This run uses the IHP SG13G2 PDK with a modified .lib file. The gates' delay, capacitance and power values were changed, so the results differ from those of the original IHP SG13G2. The other PDK files (.lef, .gds, wire RC) are unchanged.

==> src/rtl/pc_gen.sv <==
// Fetch PC register with a direct-mapped BTB and 2-bit counters.
// Resolves execute-stage branches and drives the redirect on mispredict.
//
// Ports:
//   clk, rst            clock, async active-high reset
//   Stall               hold Pc (overridden by Mispredict)
//   Pc                  registered fetch address
//   Pred_taken          BTB predicts a taken transfer at Pc
//   Pred_target         predicted next fetch address
//   Res_*               resolved control-transfer from execute
//   Mispredict          resolve disagrees with the carried prediction
//   Redirect_pc         correct next PC of the resolving instruction
module pc_gen #(
    parameter int              XLEN        = 32,
    parameter logic [XLEN-1:0] RESET_PC    = '0,
    parameter int              BTB_ENTRIES = 16,
    parameter int              IMM_SHIFT   = 1,
    parameter int              INST_BYTES  = 4
) (
    input  logic            clk,
    input  logic            rst,
    input  logic            Stall,
    output logic [XLEN-1:0] Pc,
    output logic            Pred_taken,
    output logic [XLEN-1:0] Pred_target,
    input  logic            Res_valid,
    input  logic [XLEN-1:0] Res_pc,
    input  logic            Res_taken,
    input  logic            Res_jalr,
    input  logic [XLEN-1:0] Res_imm,
    input  logic [XLEN-1:0] Res_rs1,
    input  logic            Res_pred_taken,
    input  logic [XLEN-1:0] Res_pred_target,
    output logic            Mispredict,
    output logic [XLEN-1:0] Redirect_pc
);

    localparam int              IDX_W = $clog2(BTB_ENTRIES);
    localparam int              TAG_W = XLEN - IDX_W - 2;
    localparam logic [XLEN-1:0] STEP  = XLEN'(INST_BYTES);

    logic [XLEN-1:0]  pc_q, pc_d;
    logic             valid_q [BTB_ENTRIES];
    logic             valid_d [BTB_ENTRIES];
    logic [TAG_W-1:0] tag_q   [BTB_ENTRIES];
    logic [TAG_W-1:0] tag_d   [BTB_ENTRIES];
    logic [XLEN-1:0]  tgt_q   [BTB_ENTRIES];
    logic [XLEN-1:0]  tgt_d   [BTB_ENTRIES];
    logic [1:0]       cnt_q   [BTB_ENTRIES];
    logic [1:0]       cnt_d   [BTB_ENTRIES];

    logic [IDX_W-1:0] lk_idx, up_idx;
    logic [TAG_W-1:0] lk_tag, up_tag;
    logic             lk_hit, up_hit;
    logic [XLEN-1:0]  base, sum, tgt;
    logic             unused_low_bits;

    // Low two bits never select an entry; instructions are word aligned.
    assign unused_low_bits = ^{pc_q[1:0], Res_pc[1:0]};

    assign lk_idx = pc_q[IDX_W+1:2];
    assign lk_tag = pc_q[XLEN-1:IDX_W+2];
    assign lk_hit = valid_q[lk_idx] && (tag_q[lk_idx] == lk_tag);

    assign up_idx = Res_pc[IDX_W+1:2];
    assign up_tag = Res_pc[XLEN-1:IDX_W+2];
    assign up_hit = valid_q[up_idx] && (tag_q[up_idx] == up_tag);

    assign Pc          = pc_q;
    assign Pred_taken  = lk_hit && cnt_q[lk_idx][1];
    assign Pred_target = Pred_taken ? tgt_q[lk_idx] : pc_q + STEP;

    // Target arithmetic wraps modulo 2^XLEN; jalr clears bit 0.
    always_comb begin
        base = Res_jalr ? Res_rs1 : Res_pc;
        sum  = base + (Res_imm << IMM_SHIFT);
        tgt  = sum;
        if (Res_jalr) begin
            tgt[0] = 1'b0;
        end
    end

    assign Redirect_pc = Res_taken ? tgt : Res_pc + STEP;
    assign Mispredict  = Res_valid &&
                         ((Res_taken != Res_pred_taken) ||
                          (Res_taken && (tgt != Res_pred_target)));

    always_comb begin
        pc_d = Pred_target;
        if (Mispredict) begin
            pc_d = Redirect_pc;
        end else if (Stall) begin
            pc_d = pc_q;
        end
    end

    // Update is independent of Stall; a taken miss evicts the occupant.
    always_comb begin
        valid_d = valid_q;
        tag_d   = tag_q;
        tgt_d   = tgt_q;
        cnt_d   = cnt_q;
        if (Res_valid) begin
            if (up_hit) begin
                if (Res_taken) begin
                    if (cnt_q[up_idx] != 2'd3) begin
                        cnt_d[up_idx] = cnt_q[up_idx] + 2'd1;
                    end
                    tgt_d[up_idx] = tgt;
                end else if (cnt_q[up_idx] != 2'd0) begin
                    cnt_d[up_idx] = cnt_q[up_idx] - 2'd1;
                end
            end else if (Res_taken) begin
                valid_d[up_idx] = 1'b1;
                tag_d[up_idx]   = up_tag;
                tgt_d[up_idx]   = tgt;
                cnt_d[up_idx]   = 2'd2;
            end
        end
    end

    always_ff @(posedge clk or posedge rst) begin
        if (rst) begin
            pc_q <= RESET_PC;
            for (int i = 0; i < BTB_ENTRIES; i++) begin
                valid_q[i] <= 1'b0;
                tag_q[i]   <= '0;
                tgt_q[i]   <= '0;
                cnt_q[i]   <= 2'd0;
            end
        end else begin
            pc_q    <= pc_d;
            valid_q <= valid_d;
            tag_q   <= tag_d;
            tgt_q   <= tgt_d;
            cnt_q   <= cnt_d;
        end
    end

endmodule

==> config.mk <==
export PLATFORM = ihp-sg13g2
export DESIGN_NAME = pc_gen
export DESIGN_NICKNAME = d
export VERILOG_FILES = /design/src/rtl/pc_gen.sv
export SDC_FILE = /design/constraint.sdc
export NUM_CORES = 2
export LEC_CHECK = 0
export BUFFER_PORTS_ARGS = -buffer_cell sg13g2_buf_2
export CAP_MARGIN = 20
export CORE_ASPECT_RATIO = 0.7
export CORE_MARGIN = 25
export CORE_UTILIZATION = 66
export DETAILED_ROUTE_END_ITERATION = 12
export LIB_FILES = /design/modified/sg13g2_stdcell_typ_1p20V_25C.lib
export PLACE_DENSITY = 0.93
export REMOVE_ABC_BUFFERS = 1
export SYNTH_ARGS = -nofsm -noshare
export SYNTH_HDL_FRONTEND = slang
export SYNTH_SLANG_ARGS = --single-unit
==> constraint.sdc <==
create_clock -name clk -period 34.7 [get_ports clk]
set_clock_uncertainty 0.1 [all_clocks]
set_input_delay 1.735 -clock clk [delete_from_list [all_inputs] [get_ports clk]]
set_output_delay 1.735 -clock clk [all_outputs]
set_load 0.005 [all_outputs]
==> ihp-sg13g2_excerpts/config.mk <==
# From ihp-sg13g2/config.mk (excerpt)
# A value set with ?= is a default, which the design's own settings replace.
export DONT_USE_CELLS += \
sg13g2_lgcp_1 \
sg13g2_sighold \
sg13g2_slgcp_1 \
sg13g2_dfrbp_2
export IO_PLACER_V ?= Metal2
export IO_PLACER_H ?= Metal3
export CORE_MARGIN ?= 17.5
export PLACE_DENSITY ?= 0.65
export MIN_ROUTING_LAYER    ?= Metal2
export MAX_ROUTING_LAYER    ?= Metal5
==> ihp-sg13g2_excerpts/tech.lef <==
# From ihp-sg13g2/lef/sg13g2_tech.lef (excerpt)
LAYER Metal2
  TYPE ROUTING ;
  DIRECTION VERTICAL ;
  PITCH 0.48 ;
  WIDTH 0.20 ;
END Metal2
LAYER Metal3
  TYPE ROUTING ;
  DIRECTION HORIZONTAL ;
  PITCH 0.42 ;
  WIDTH 0.20 ;
END Metal3
LAYER Metal4
  TYPE ROUTING ;
  DIRECTION VERTICAL ;
  PITCH 0.48 ;
  WIDTH 0.20 ;
END Metal4
LAYER Metal5
  TYPE ROUTING ;
  DIRECTION HORIZONTAL ;
  PITCH 0.42 ;
  WIDTH 0.20 ;
END Metal5
# From ihp-sg13g2/lef/sg13g2_stdcell.lef (excerpt)
SITE CoreSite
  CLASS CORE ;
  SIZE 0.48 BY 3.78 ;
END CoreSite
==> ihp-sg13g2_excerpts/setRC.tcl <==
# From ihp-sg13g2/setRC.tcl (excerpt)
# kohm/um and pF/um, for estimates until the routed wires are extracted.
set_layer_rc -layer Metal2 -resistance 2.53519E-03 -capacitance 1.69121E-04
set_layer_rc -layer Metal3 -resistance 1.54329E-03 -capacitance 1.82832E-04
set_layer_rc -layer Metal4 -resistance 6.31424E-04 -capacitance 1.66454E-04
set_layer_rc -layer Metal5 -resistance 6.84051E-04 -capacitance 8.57431E-05
set_wire_rc -signal -resistance 2.07259E-03 -capacitance 1.73072E-04
set_wire_rc -clock -resistance 2.48603E-03 -capacitance 1.44812E-04
==> ihp-sg13g2_excerpts/modified/cells.lib <==
/* Modified .lib (not the original IHP SG13G2 values) */
/* An excerpt, not the whole library; the values are the modified ones that the flow read. It holds,
   for a selection of cell families, the type with the most total area after synthesis. Some cells
   of the worst setup path after synthesis are included. Some of that path's arcs have their delay
   table, with only the index points near the path's slews and loads. Where several tables fit an
   arc's edges, the slowest sets its delay; tables that set no delay on this path are left out.
   Further tables are examples, with their first few index points only. Other cells, attributes and
   tables are omitted. */
/* /design/modified/sg13g2_stdcell_typ_1p20V_25C.lib (modified) */
library (sg13g2_stdcell_typ_1p20V_25C) {
  delay_model : table_lookup;
  capacitive_load_unit (1,pf);
  leakage_power_unit : "1pW";
  time_unit : "1ns";
  voltage_unit : "1V";
  input_threshold_pct_fall : 50;
  input_threshold_pct_rise : 50;
  nom_voltage : 1.2;
  output_threshold_pct_fall : 50;
  output_threshold_pct_rise : 50;
  slew_lower_threshold_pct_fall : 20;
  slew_lower_threshold_pct_rise : 20;
  slew_upper_threshold_pct_fall : 80;
  slew_upper_threshold_pct_rise : 80;
  power_lut_template (POWER_7x7ds1) {
    variable_1 : input_transition_time;
    variable_2 : total_output_net_capacitance;
  }
  lu_table_template (TIMING_DELAY_7x7ds1) {
    variable_1 : input_net_transition;
    variable_2 : total_output_net_capacitance;
  }
  power_lut_template (passive_POWER_7x1ds1) {
    variable_1 : input_transition_time;
  }
  cell (sg13g2_a21oi_1) {
    area : 9.072;
    cell_leakage_power : 113.332;
    pin (Y) {
      direction : "output";
      function : "!((A1*A2)+B1)";
      max_capacitance : 0.3;
    }
    pin (A1) {
      direction : "input";
      capacitance : 0.00256183;
      rise_capacitance : 0.00253803;
      fall_capacitance : 0.00258563;
    }
    pin (A2) {
      direction : "input";
      capacitance : 0.00259207;
      rise_capacitance : 0.00263145;
      fall_capacitance : 0.00255269;
    }
    pin (B1) {
      direction : "input";
      capacitance : 0.00244655;
      rise_capacitance : 0.00250648;
      fall_capacitance : 0.00238662;
    }
  }
  cell (sg13g2_a221oi_1) {
    area : 14.5152;
    pin (Y) {
      direction : "output";
      function : "!((A1*A2)+(B1*B2)+C1)";
      max_capacitance : 0.3;
      timing () {
        related_pin : "B1";
        timing_sense : negative_unate;
        timing_type : combinational;
        when : "(A1 * !A2 * B2 * !C1)";
        cell_rise (TIMING_DELAY_7x7ds1) {
          index_1 ("0.0186, 0.0966");
          index_2 ("0.001, 0.0234");
          values ( \
            "0.0715767, 0.222174", \
            "0.0915788, 0.244463" \
          );
        }
      }
    }
    pin (A1) {
      direction : "input";
      capacitance : 0.00252157;
      rise_capacitance : 0.00250006;
      fall_capacitance : 0.00254307;
    }
    pin (A2) {
      direction : "input";
      capacitance : 0.0025521;
      rise_capacitance : 0.00259315;
      fall_capacitance : 0.00251106;
    }
    pin (B1) {
      direction : "input";
      capacitance : 0.00248585;
      rise_capacitance : 0.00247878;
      fall_capacitance : 0.00249292;
    }
    pin (B2) {
      direction : "input";
      capacitance : 0.0025675;
      rise_capacitance : 0.00262246;
      fall_capacitance : 0.00251255;
    }
    pin (C1) {
      direction : "input";
      capacitance : 0.00242752;
      rise_capacitance : 0.00249336;
      fall_capacitance : 0.00236167;
    }
  }
  cell (sg13g2_and2_1) {
    area : 9.072;
    cell_leakage_power : 145.867;
    pin (X) {
      direction : "output";
      function : "(A*B)";
      max_capacitance : 0.3;
      timing () {
        related_pin : "A";
        timing_sense : positive_unate;
        timing_type : combinational;
        cell_rise (TIMING_DELAY_7x7ds1) {
          index_1 ("0.0186, 0.0966, 0.174");
          index_2 ("0.001, 0.0234");
          values ( \
            "0.0662975, 0.135082", \
            "0.0984872, 0.168245", \
            "0.119611, 0.190195" \
          );
        }
      }
    }
    pin (A) {
      direction : "input";
      capacitance : 0.00231373;
      rise_capacitance : 0.00231538;
      fall_capacitance : 0.00231207;
    }
    pin (B) {
      direction : "input";
      capacitance : 0.00230787;
      rise_capacitance : 0.00235644;
      fall_capacitance : 0.00225929;
    }
  }
  cell (sg13g2_buf_1) {
    area : 7.2576;
    cell_leakage_power : 161.063;
    pin (X) {
      direction : "output";
      function : "A";
      max_capacitance : 0.3;
    }
    pin (A) {
      direction : "input";
      capacitance : 0.00199178;
      rise_capacitance : 0.0020176;
      fall_capacitance : 0.00196596;
    }
  }
  cell (sg13g2_buf_8) {
    area : 23.5872;
    pin (X) {
      direction : "output";
      function : "A";
      max_capacitance : 2.4;
      timing () {
        related_pin : "A";
        timing_sense : positive_unate;
        timing_type : combinational;
        cell_rise (TIMING_DELAY_7x7ds1) {
          index_1 ("0.0966, 0.174");
          index_2 ("0.001, 0.1872");
          values ( \
            "0.10492, 0.187818", \
            "0.132469, 0.217567" \
          );
        }
      }
    }
    pin (A) {
      direction : "input";
      capacitance : 0.00753789;
      rise_capacitance : 0.00766379;
      fall_capacitance : 0.00741199;
    }
  }
  cell (sg13g2_dfrbpq_1) {
    area : 48.9888;
    cell_leakage_power : 449.254;
    pin (Q) {
      direction : "output";
      function : "IQ";
      max_capacitance : 0.3;
      timing () {
        related_pin : "CLK";
        timing_sense : non_unate;
        timing_type : rising_edge;
        cell_rise (TIMING_DELAY_7x7ds1) {
          index_1 ("0.0186, 0.0966, 0.174");
          index_2 ("0.001, 0.0234, 0.039");
          values ( \
            "0.137555, 0.194969, 0.233087", \
            "0.170617, 0.228538, 0.266758", \
            "0.193206, 0.25102, 0.28923" \
          );
        }
      }
    }
    pin (CLK) {
      direction : "input";
      capacitance : 0.00288047;
      rise_capacitance : 0.00308812;
      fall_capacitance : 0.0026382;
      internal_power () {
        rise_power (passive_POWER_7x1ds1) {
          index_1 ("0.0186, 0.0966");
          values ( \
            "0.00574434, 0.00554346" \
          );
        }
      }
    }
    pin (D) {
      direction : "input";
      capacitance : 0.0014764;
      rise_capacitance : 0.00146591;
      fall_capacitance : 0.00148691;
    }
    pin (RESET_B) {
      direction : "input";
      capacitance : 0.00529013;
      rise_capacitance : 0.00530045;
      fall_capacitance : 0.00528152;
    }
    ff (IQ,IQN) {
      clear : "RESET_B'";
      clocked_on : "CLK";
      next_state : "D";
    }
  }
  cell (sg13g2_inv_1) {
    area : 5.4432;
    cell_leakage_power : 54.1828;
    pin (Y) {
      direction : "output";
      function : "!(A)";
      max_capacitance : 0.3;
      timing () {
        related_pin : "A";
        timing_sense : negative_unate;
        timing_type : combinational;
        cell_fall (TIMING_DELAY_7x7ds1) {
          index_1 ("0.0186, 0.0966, 0.174");
          index_2 ("0.001, 0.0234, 0.039");
          values ( \
            "0.0190884, 0.0692623, 0.102344", \
            "0.0380968, 0.113136, 0.149263", \
            "0.0483905, 0.145819, 0.188325" \
          );
        }
      }
    }
    pin (A) {
      direction : "input";
      capacitance : 0.00324022;
      rise_capacitance : 0.0032987;
      fall_capacitance : 0.00318175;
    }
  }
  cell (sg13g2_mux2_1) {
    area : 18.144;
    pin (X) {
      direction : "output";
      function : "(!S*A0)+(S*A1)";
      max_capacitance : 0.3;
      timing () {
        related_pin : "S";
        timing_sense : negative_unate;
        timing_type : combinational;
        when : "(A0 * !A1)";
        cell_fall (TIMING_DELAY_7x7ds1) {
          index_1 ("0.0186, 0.0966");
          index_2 ("0.001, 0.0234");
          values ( \
            "0.124746, 0.184216", \
            "0.154793, 0.214197" \
          );
        }
      }
    }
    pin (A0) {
      direction : "input";
      capacitance : 0.00280836;
      rise_capacitance : 0.00285124;
      fall_capacitance : 0.00276546;
    }
    pin (A1) {
      direction : "input";
      capacitance : 0.00291346;
      rise_capacitance : 0.00295617;
      fall_capacitance : 0.00287074;
    }
    pin (S) {
      direction : "input";
      capacitance : 0.00510081;
      rise_capacitance : 0.00514756;
      fall_capacitance : 0.00505407;
    }
  }
  cell (sg13g2_mux4_1) {
    area : 38.1024;
    cell_leakage_power : 418.478;
    pin (X) {
      direction : "output";
      function : "(A0*(!S0*!S1))+(A1*(S0*!S1))+(A2*(!S0*S1))+(A3*(S0*S1))";
      max_capacitance : 0.3;
      internal_power () {
        related_pin : "S1";
        rise_power (POWER_7x7ds1) {
          index_1 ("0.0186, 0.0966, 0.174");
          index_2 ("0.001, 0.0234, 0.039");
          values ( \
            "0.00602354, 0.00626589, 0.00630291", \
            "0.00626119, 0.00655474, 0.00657402", \
            "0.00648147, 0.0067035, 0.00676182" \
          );
        }
      }
    }
    pin (A0) {
      direction : "input";
      capacitance : 0.00281022;
      rise_capacitance : 0.00285414;
      fall_capacitance : 0.00276631;
    }
    pin (A1) {
      direction : "input";
      capacitance : 0.00278734;
      rise_capacitance : 0.00282856;
      fall_capacitance : 0.00274613;
    }
    pin (A2) {
      direction : "input";
      capacitance : 0.00280886;
      rise_capacitance : 0.00285103;
      fall_capacitance : 0.00276669;
    }
    pin (A3) {
      direction : "input";
      capacitance : 0.00287124;
      rise_capacitance : 0.00291222;
      fall_capacitance : 0.00283024;
    }
    pin (S0) {
      direction : "input";
      capacitance : 0.00833127;
      rise_capacitance : 0.00992897;
      fall_capacitance : 0.00673357;
    }
    pin (S1) {
      direction : "input";
      capacitance : 0.00506823;
      rise_capacitance : 0.00512403;
      fall_capacitance : 0.00501243;
    }
  }
  cell (sg13g2_nand2_1) {
    area : 7.2576;
    cell_leakage_power : 89.3702;
    pin (Y) {
      direction : "output";
      function : "!(A*B)";
      max_capacitance : 0.3;
    }
    pin (A) {
      direction : "input";
      capacitance : 0.00251076;
      rise_capacitance : 0.00254705;
      fall_capacitance : 0.00247447;
    }
    pin (B) {
      direction : "input";
      capacitance : 0.00259096;
      rise_capacitance : 0.00269355;
      fall_capacitance : 0.00248837;
    }
  }
  cell (sg13g2_nand3_1) {
    area : 9.072;
    pin (Y) {
      direction : "output";
      function : "!(A*B*C)";
      max_capacitance : 0.3;
      timing () {
        related_pin : "B";
        timing_sense : negative_unate;
        timing_type : combinational;
        cell_rise (TIMING_DELAY_7x7ds1) {
          index_1 ("0.0186, 0.0966");
          index_2 ("0.001, 0.0234");
          values ( \
            "0.025402, 0.080062", \
            "0.0490604, 0.117324" \
          );
        }
      }
    }
    pin (A) {
      direction : "input";
      capacitance : 0.0025054;
      rise_capacitance : 0.00253669;
      fall_capacitance : 0.00247411;
    }
    pin (B) {
      direction : "input";
      capacitance : 0.00261826;
      rise_capacitance : 0.00270997;
      fall_capacitance : 0.00252654;
    }
    pin (C) {
      direction : "input";
      capacitance : 0.00259188;
      rise_capacitance : 0.00269722;
      fall_capacitance : 0.00248654;
    }
  }
  cell (sg13g2_nor2_1) {
    area : 7.2576;
    cell_leakage_power : 76.2896;
    pin (Y) {
      direction : "output";
      function : "!(A+B)";
      max_capacitance : 0.3;
    }
    pin (A) {
      direction : "input";
      capacitance : 0.00240214;
      rise_capacitance : 0.00237962;
      fall_capacitance : 0.00242465;
    }
    pin (B) {
      direction : "input";
      capacitance : 0.00230606;
      rise_capacitance : 0.00236429;
      fall_capacitance : 0.00224782;
    }
  }
  cell (sg13g2_nor3_2) {
    area : 16.3296;
    pin (Y) {
      direction : "output";
      function : "!(A+B+C)";
      max_capacitance : 0.6;
      timing () {
        related_pin : "C";
        timing_sense : negative_unate;
        timing_type : combinational;
        cell_fall (TIMING_DELAY_7x7ds1) {
          index_1 ("0.0186, 0.0966, 0.174");
          index_2 ("0.001, 0.0468");
          values ( \
            "0.0181901, 0.0622822", \
            "0.0360141, 0.100813", \
            "0.0451442, 0.129644" \
          );
        }
      }
    }
    pin (A) {
      direction : "input";
      capacitance : 0.00455016;
      rise_capacitance : 0.00449819;
      fall_capacitance : 0.00460212;
    }
    pin (B) {
      direction : "input";
      capacitance : 0.00454392;
      rise_capacitance : 0.00454262;
      fall_capacitance : 0.00454522;
    }
    pin (C) {
      direction : "input";
      capacitance : 0.00440176;
      rise_capacitance : 0.00453709;
      fall_capacitance : 0.00426643;
    }
  }
  cell (sg13g2_o21ai_1) {
    area : 9.072;
    cell_leakage_power : 182.362;
    pin (Y) {
      direction : "output";
      function : "!((A1+A2)*B1)";
      max_capacitance : 0.3;
      timing () {
        related_pin : "A1";
        timing_sense : negative_unate;
        timing_type : combinational;
        cell_rise (TIMING_DELAY_7x7ds1) {
          index_1 ("0.0186, 0.0966");
          index_2 ("0.001, 0.0234");
          values ( \
            "0.0695152, 0.232572", \
            "0.0991622, 0.266273" \
          );
        }
      }
      internal_power () {
        related_pin : "B1";
        rise_power (POWER_7x7ds1) {
          index_1 ("0.0186, 0.0966, 0.174");
          index_2 ("0.001, 0.0234");
          values ( \
            "0.00170888, 0.00222709", \
            "0.00155412, 0.00198893", \
            "0.00170374, 0.00184296" \
          );
        }
      }
    }
    pin (A1) {
      direction : "input";
      capacitance : 0.00357384;
      rise_capacitance : 0.00367203;
      fall_capacitance : 0.00347566;
    }
    pin (A2) {
      direction : "input";
      capacitance : 0.00354104;
      rise_capacitance : 0.00373919;
      fall_capacitance : 0.00334288;
    }
    pin (B1) {
      direction : "input";
      capacitance : 0.00340221;
      rise_capacitance : 0.0034976;
      fall_capacitance : 0.00330682;
    }
  }
  cell (sg13g2_or2_1) {
    area : 9.072;
    cell_leakage_power : 162.002;
    pin (X) {
      direction : "output";
      function : "(A+B)";
      max_capacitance : 0.3;
    }
    pin (A) {
      direction : "input";
      capacitance : 0.00234531;
      rise_capacitance : 0.00233634;
      fall_capacitance : 0.00235428;
    }
    pin (B) {
      direction : "input";
      capacitance : 0.00218226;
      rise_capacitance : 0.00223151;
      fall_capacitance : 0.00213301;
    }
  }
  cell (sg13g2_or4_1) {
    area : 14.5152;
    pin (X) {
      direction : "output";
      function : "(A+B+C+D)";
      max_capacitance : 0.3;
      timing () {
        related_pin : "A";
        timing_sense : positive_unate;
        timing_type : combinational;
        cell_fall (TIMING_DELAY_7x7ds1) {
          index_1 ("0.0186, 0.0966");
          index_2 ("0.001, 0.0234");
          values ( \
            "0.184462, 0.270559", \
            "0.210385, 0.296461" \
          );
        }
      }
    }
    pin (A) {
      direction : "input";
      capacitance : 0.00245846;
      rise_capacitance : 0.00247097;
      fall_capacitance : 0.00244595;
    }
    pin (B) {
      direction : "input";
      capacitance : 0.00237229;
      rise_capacitance : 0.00240564;
      fall_capacitance : 0.00233896;
    }
    pin (C) {
      direction : "input";
      capacitance : 0.00234117;
      rise_capacitance : 0.0023896;
      fall_capacitance : 0.00229275;
    }
    pin (D) {
      direction : "input";
      capacitance : 0.00226318;
      rise_capacitance : 0.00236224;
      fall_capacitance : 0.00216411;
    }
  }
  cell (sg13g2_xnor2_1) {
    area : 14.5152;
    cell_leakage_power : 272.674;
    pin (Y) {
      direction : "output";
      function : "!(A^B)";
      max_capacitance : 0.3;
      timing () {
        related_pin : "A";
        timing_sense : non_unate;
        timing_type : combinational;
        cell_fall (TIMING_DELAY_7x7ds1) {
          index_1 ("0.0966, 0.174");
          index_2 ("0.001, 0.0234");
          values ( \
            "0.0702124, 0.164285", \
            "0.087307, 0.19329" \
          );
        }
      }
    }
    pin (A) {
      direction : "input";
      capacitance : 0.00635262;
      rise_capacitance : 0.00639013;
      fall_capacitance : 0.00631512;
    }
    pin (B) {
      direction : "input";
      capacitance : 0.00574979;
      rise_capacitance : 0.00577386;
      fall_capacitance : 0.00572572;
    }
  }
}
Results with the modified .lib:
[Cells and area after synthesis, for the excerpt's cell types]
Instances and area
  dfrbpq_1: count 1008, area of all instances 49380.7 um^2
  mux4_1: count 435, area of all instances 16574.5 um^2
  mux2_1: count 576, area of all instances 10450.9 um^2
  o21ai_1: count 560, area of all instances 5080.3 um^2
  nand2_1: count 604, area of all instances 4383.6 um^2
  buf_1: count 394, area of all instances 2859.5 um^2
  xnor2_1: count 133, area of all instances 1930.5 um^2
  a21oi_1: count 105, area of all instances 952.6 um^2
  nor2_1: count 108, area of all instances 783.8 um^2
  nand3_1: count 74, area of all instances 671.3 um^2
  buf_8: count 17, area of all instances 401.0 um^2
  or2_1: count 39, area of all instances 353.8 um^2
  and2_1: count 38, area of all instances 344.7 um^2
  inv_1: count 24, area of all instances 130.6 um^2
  a221oi_1: count 7, area of all instances 101.6 um^2
  or4_1: count 4, area of all instances 58.1 um^2
  nor3_2: count 2, area of all instances 32.7 um^2
  other types (19): count 469, area of all instances 5449.9 um^2
  all cells: count 4597, area of all instances 99940.3 um^2

[Worst setup path after synthesis, arc by arc]
OpenSTA, ideal clock, no wires.
Start of the path
  path type: input -> output
  arrival at the input port: 1.7350 ns
Arcs
  buf_16: arc A to X, edges rise to rise, slew at the input 0.0000 ns, fanout 9, load 0.0665 pF, arc delay 0.0671 ns, output arrival 1.8021 ns
  buf_16: arc A to X, edges rise to rise, slew at the input 0.0332 ns, fanout 10, load 0.0474 pF, arc delay 0.0809 ns, output arrival 1.8830 ns
  mux2_1: arc S to X, edges rise to fall, slew at the input 0.0295 ns, fanout 2, load 0.0082 pF, arc delay 0.1481 ns, output arrival 2.0311 ns
  a221oi_1: arc B1 to Y, edges fall to rise, slew at the input 0.0448 ns, fanout 1, load 0.0077 pF, arc delay 0.1233 ns, output arrival 2.1544 ns
  buf_8: arc A to X, edges rise to rise, slew at the input 0.1232 ns, fanout 9, load 0.0258 pF, arc delay 0.1255 ns, output arrival 2.2800 ns
  a221oi_1: arc A1 to Y, edges rise to fall, slew at the input 0.0348 ns, fanout 1, load 0.0074 pF, arc delay 0.0659 ns, output arrival 2.3458 ns
  buf_8: arc A to X, edges fall to fall, slew at the input 0.0683 ns, fanout 7, load 0.0201 pF, arc delay 0.1047 ns, output arrival 2.4506 ns
  or4_1: arc A to X, edges fall to fall, slew at the input 0.0278 ns, fanout 1, load 0.0031 pF, arc delay 0.1957 ns, output arrival 2.6462 ns
  buf_4: arc A to X, edges fall to fall, slew at the input 0.0421 ns, fanout 3, load 0.0073 pF, arc delay 0.0875 ns, output arrival 2.7337 ns
  nand3_1: arc B to Y, edges fall to rise, slew at the input 0.0244 ns, fanout 1, load 0.0034 pF, arc delay 0.0331 ns, output arrival 2.7668 ns
  buf_4: arc A to X, edges rise to rise, slew at the input 0.0339 ns, fanout 3, load 0.0125 pF, arc delay 0.0991 ns, output arrival 2.8659 ns
  a21oi_2: arc A1 to Y, edges rise to fall, slew at the input 0.0344 ns, fanout 1, load 0.0074 pF, arc delay 0.0418 ns, output arrival 2.9077 ns
  buf_8: arc A to X, edges fall to fall, slew at the input 0.0362 ns, fanout 9, load 0.0228 pF, arc delay 0.0886 ns, output arrival 2.9963 ns
  a22oi_1: arc A2 to Y, edges fall to rise, slew at the input 0.0277 ns, fanout 1, load 0.0023 pF, arc delay 0.0546 ns, output arrival 3.0509 ns
  buf_2: arc A to X, edges rise to rise, slew at the input 0.0503 ns, fanout 3, load 0.0106 pF, arc delay 0.0965 ns, output arrival 3.1474 ns
  nor3_2: arc C to Y, edges rise to fall, slew at the input 0.0391 ns, fanout 1, load 0.0035 pF, arc delay 0.0256 ns, output arrival 3.1729 ns
  o21ai_1: arc A1 to Y, edges fall to rise, slew at the input 0.0348 ns, fanout 1, load 0.0064 pF, arc delay 0.1151 ns, output arrival 3.2880 ns
  xnor2_1: arc A to Y, edges rise to fall, slew at the input 0.1089 ns, fanout 1, load 0.0074 pF, arc delay 0.1004 ns, output arrival 3.3884 ns
  buf_8: arc A to X, edges fall to fall, slew at the input 0.0638 ns, fanout 9, load 0.0310 pF, arc delay 0.1067 ns, output arrival 3.4951 ns
  xnor2_1: arc B to Y, edges fall to fall, slew at the input 0.0320 ns, fanout 1, load 0.0035 pF, arc delay 0.0797 ns, output arrival 3.5748 ns
  o21ai_1: arc A1 to Y, edges fall to rise, slew at the input 0.0388 ns, fanout 1, load 0.0077 pF, arc delay 0.1260 ns, output arrival 3.7008 ns
  buf_8: arc A to X, edges rise to rise, slew at the input 0.1214 ns, fanout 6, load 0.0612 pF, arc delay 0.1408 ns, output arrival 3.8416 ns
  buf_16: arc A to X, edges rise to rise, slew at the input 0.0530 ns, fanout 10, load 0.0496 pF, arc delay 0.0922 ns, output arrival 3.9338 ns
  inv_1: arc A to Y, edges rise to fall, slew at the input 0.0311 ns, fanout 1, load 0.0050 pF, arc delay 0.0318 ns, output arrival 3.9656 ns
At the end point
  arrival time: 3.9656 ns
  data required time: 32.8650 ns
  setup slack: 28.8994 ns

Results with the modified .lib:
==> metrics.md <==
| Metric | Value |
|---|---|
| CP top delay family | simple AND/OR/NAND/NOR gates |
| CTS buffer count | about 180 |
| Pin count of the biggest net entering global routing | 17 |
| Rel. slew slack | 38.8% |
| Synth unique cells | 36 |
| Via density | between 8 and 9 |
| Slew @ Worst Pin | 1.53 ns |
| Pleak | 4700 nW |
| Max-cap check violation count | 0 |
| Crit path kind | in2out |
| Hold endpoint | tgt_q[307]$_DFFE_PP0P_ |
| Hold buffers post-CTS | 0 |
| WL/cell | 54.7 um |
| Port bufs | 230 |
| Reg2reg path depth | 15 |
| Hold Crit Start | tgt_q[307]$_DFFE_PP0P_ |
| Max-slew violations | 0 |
| Yosys warning total | 1 |
| Starting Density | approximately two thirds |
| Startpoint Class | input port |
| RePlAce Congestion | 0.552 |
| Post-DP HPWL | about 190000 um |
| Drt pass-1 iters | 5 |
| Power per cell area | 27.8 nW/um^2 |
| Die height | 376 um |
| F_max | 130 MHz |
| Bufs on Longest Clock Path | 4 |
| Most common cell after layout, fill and taps aside | dfrbpq_1 |
| CP max stage cell | o21ai_1 |
| Antenna-violating nets left | 0 |
| Synth Flop Type | dfrbpq_1 |
| Synth top area share | 49.4% |
| Final Instance Area | between 100000 and 150000 um^2 |
| Critical Path Fanout Max | 8 |
| Num Clock Sinks | a little over 1000 |
| Hold Path Class | reg2reg |
| Crit. End Element | output pin |
| Period utilization | 22.1% |
| Post-CTS Setup Bufs | 0 |
| Drt drc | 0 |
| Slowest stage delay, CP | between 0.6 and 0.7 ns |
| Fin nets | 5247 |
| Most numerous cell on the critical path | buf_1 |
| Share of cells above drive strength 1 | 8.16% |
| Failing checks | max-fanout violations |
| Critical Path RT | 32.87 ns |
| Fin Setup TNS | 0 ns |
| Core area | between 100000 and 150000 um^2 |
| Most frequent cells in the layout | 1008 x dfrbpq_1, 712 x buf_1, 604 x nand2_1, 576 x mux2_1, 560 x o21ai_1 |
| Synthesized flop and latch total | 1008 |
| Final Setup Violations | 0 |
| Synth area leader | dfrbpq_1 |
| Cell row count | 85 |
| Area contributors post-synth | dfrbpq_1 49%, mux4_1 17%, mux2_1 10% |
| RSZ-0062 raised after global routing | false |
| Tap Count | 0 |
| TritonCTS clock tree | done |
| Grt ovf | 0 |
| Clock Latency Late Sink | between 0.4 and 0.5 ns |
| Hold path depth | 2 |
| Launch point of the worst reg-to-reg path | Pc[2]$_DFFE_PP0P_ |
| Worst reg2reg endpoint | Pc[30]$_DFFE_PP0P_ |
| Initial antenna violation count | 1 |
| R2r setup slk | 29.16 ns |
| Syn Std Cell Area | 99900 um^2 |
| Max-fanout violation count | 1 |
| Post-DP Area | 102000 um^2 |
| Final hold violation count | 0 |
| GRT Util Overall | a little under a fifth |
| Vias | 45824 |
| Fill cells | roughly 5000 |
| Worst Path Arrival | 5.85 ns |
| IO Count | 233 |
| Average size of a mapped cell | around 22 um^2 |
| Die ar. | about 190000 um^2 |
| Vias in the first global route | 43565 |
| Seq/Total Area, Yosys | 49.4% |
| PostCTS Resize Cnt | 0 |
| Die W | 515 um |
| Worst path cell trace | buf_2, buf_1, buf_1, mux2_1, buf_1, xnor2_1, nor4_1, or2_1, a21oi_1, a21oi_2, buf_1, nand2_1, xnor2_1, and2_1, nor4_1, nand4_1, o21ai_1, inv_1, buf_2 |
| First DRT Iteration DRCs | 5546 |
| Worst vdd ir | 0.510 mV |
| Status | finished with violations |
| Post-Route WL | roughly 280000 um |
| Reg clk slew, reported paths | approximately 0.030 ns |
| First-pass GRT wire length | 396000 um |
| Cells after Synth | 4597 |
| Fin crit period | 7.69 ns |
| Layout area overhead | 9.83% |
| H-tree levels | 5 |
| Root Driver | buf_16 |
| Critical path buffer and inverter count | 7 |
-- tightest hold or removal path, cell delays in order, from the launching register on --
cell and delay (ns):
dfrbpq_1 0.15, nand2_1 0.03, o21ai_1 0.04
-- cells by family (layout without fill, tap and decap cells) --
family	count (synthesis)	after routing	synth area share, %
compound gates	700	700	6.47
xor+xnor	183	183	2.66
other cells	0	1	0
simple gates	1067	1067	8.82
buf+inv	628	1143	5.60
mux	1011	1011	27.0
flops	1008	1008	49.4
-- where the power goes --
group          internal (mW)  switching [mW]
registers               1.00           0.152
logic                  0.380           0.462
clock network          0.668           0.381
-- state kept, by name, indices dropped and copies added (netlist names) --
signal	flops
tgt_q	512
tag_q	416
cnt_q	32
valid_q	16
Pc	32
-- how the worst max path moves through the flow --
stage | start | slack, ns | cells after the start | to
global route | Res_jalr | 26.91 | 18 | Mispredict
CTS | Res_jalr | 27.23 | 19 | Mispredict
finish | Res_jalr | 27.01 | 19 | Mispredict
floorplan | rst | 16.15 | 1 | Pc[0]$_DFFE_PP0P_
detailed placement | Res_jalr | 27.36 | 18 | Mispredict
global placement | Res_jalr | 27.40 | 18 | Mispredict
-- per-layer routing --
metal   vias to the layer above  global-route usage [%]  routed length (um)
Metal1                    18786                       -                   -
Metal2                    22451                    42.0              121000
Metal3                     4334                    26.9              116000
Metal4                      253                    4.86               40200
Metal5                        -                   0.151                2230
-- cell type report --
| class | count | area [um^2] | share of cell area [%] |
|---|---|---|---|
| timing repair buffer | 942 | 7250 | 6.61 |
| sequential | 1008 | 49400 | 45.0 |
| clock buffer | 177 | 8030 | 7.31 |
| multi-input combinational | 2961 | 45000 | 41.0 |
| inverter | 24 | 131 | 0.119 |
| antenna | 1 | 5.44 | 0.00496 |
-- through the flow --
stage | power (mW) | util [%] | cells | setup WS, ns | hold slack, ns
global route | 3.11 | 73.5 | 5113 | 26.91 | 0.159
global placement | 1.86 | 68.1 | 4935 | 27.40 | 0.140
CTS | 2.99 | 73.5 | 5112 | 27.23 | 0.152
detailed placement | 1.91 | 68.1 | 4935 | 27.36 | 0.145
floorplan | 1.90 | - | 3993 | 16.15 | 0.134
finish | 3.05 | 73.5 | 5113 | 27.01 | 0.154
-- Yosys cell counts (all sizes together) (19+ instances only) --
library cell,n
or2,39
nor4,19
dfrbpq,1008
o21ai,560
xnor2,133
buf,604
xor2,50
mux2,576
nor3,31
nand4,53
mux4,435
and2,38
nand2,606
inv,24
nand3,74
nor2,109
nor2b,23
a21oi,107
Note: power is estimated with default switching activity, not from simulation.
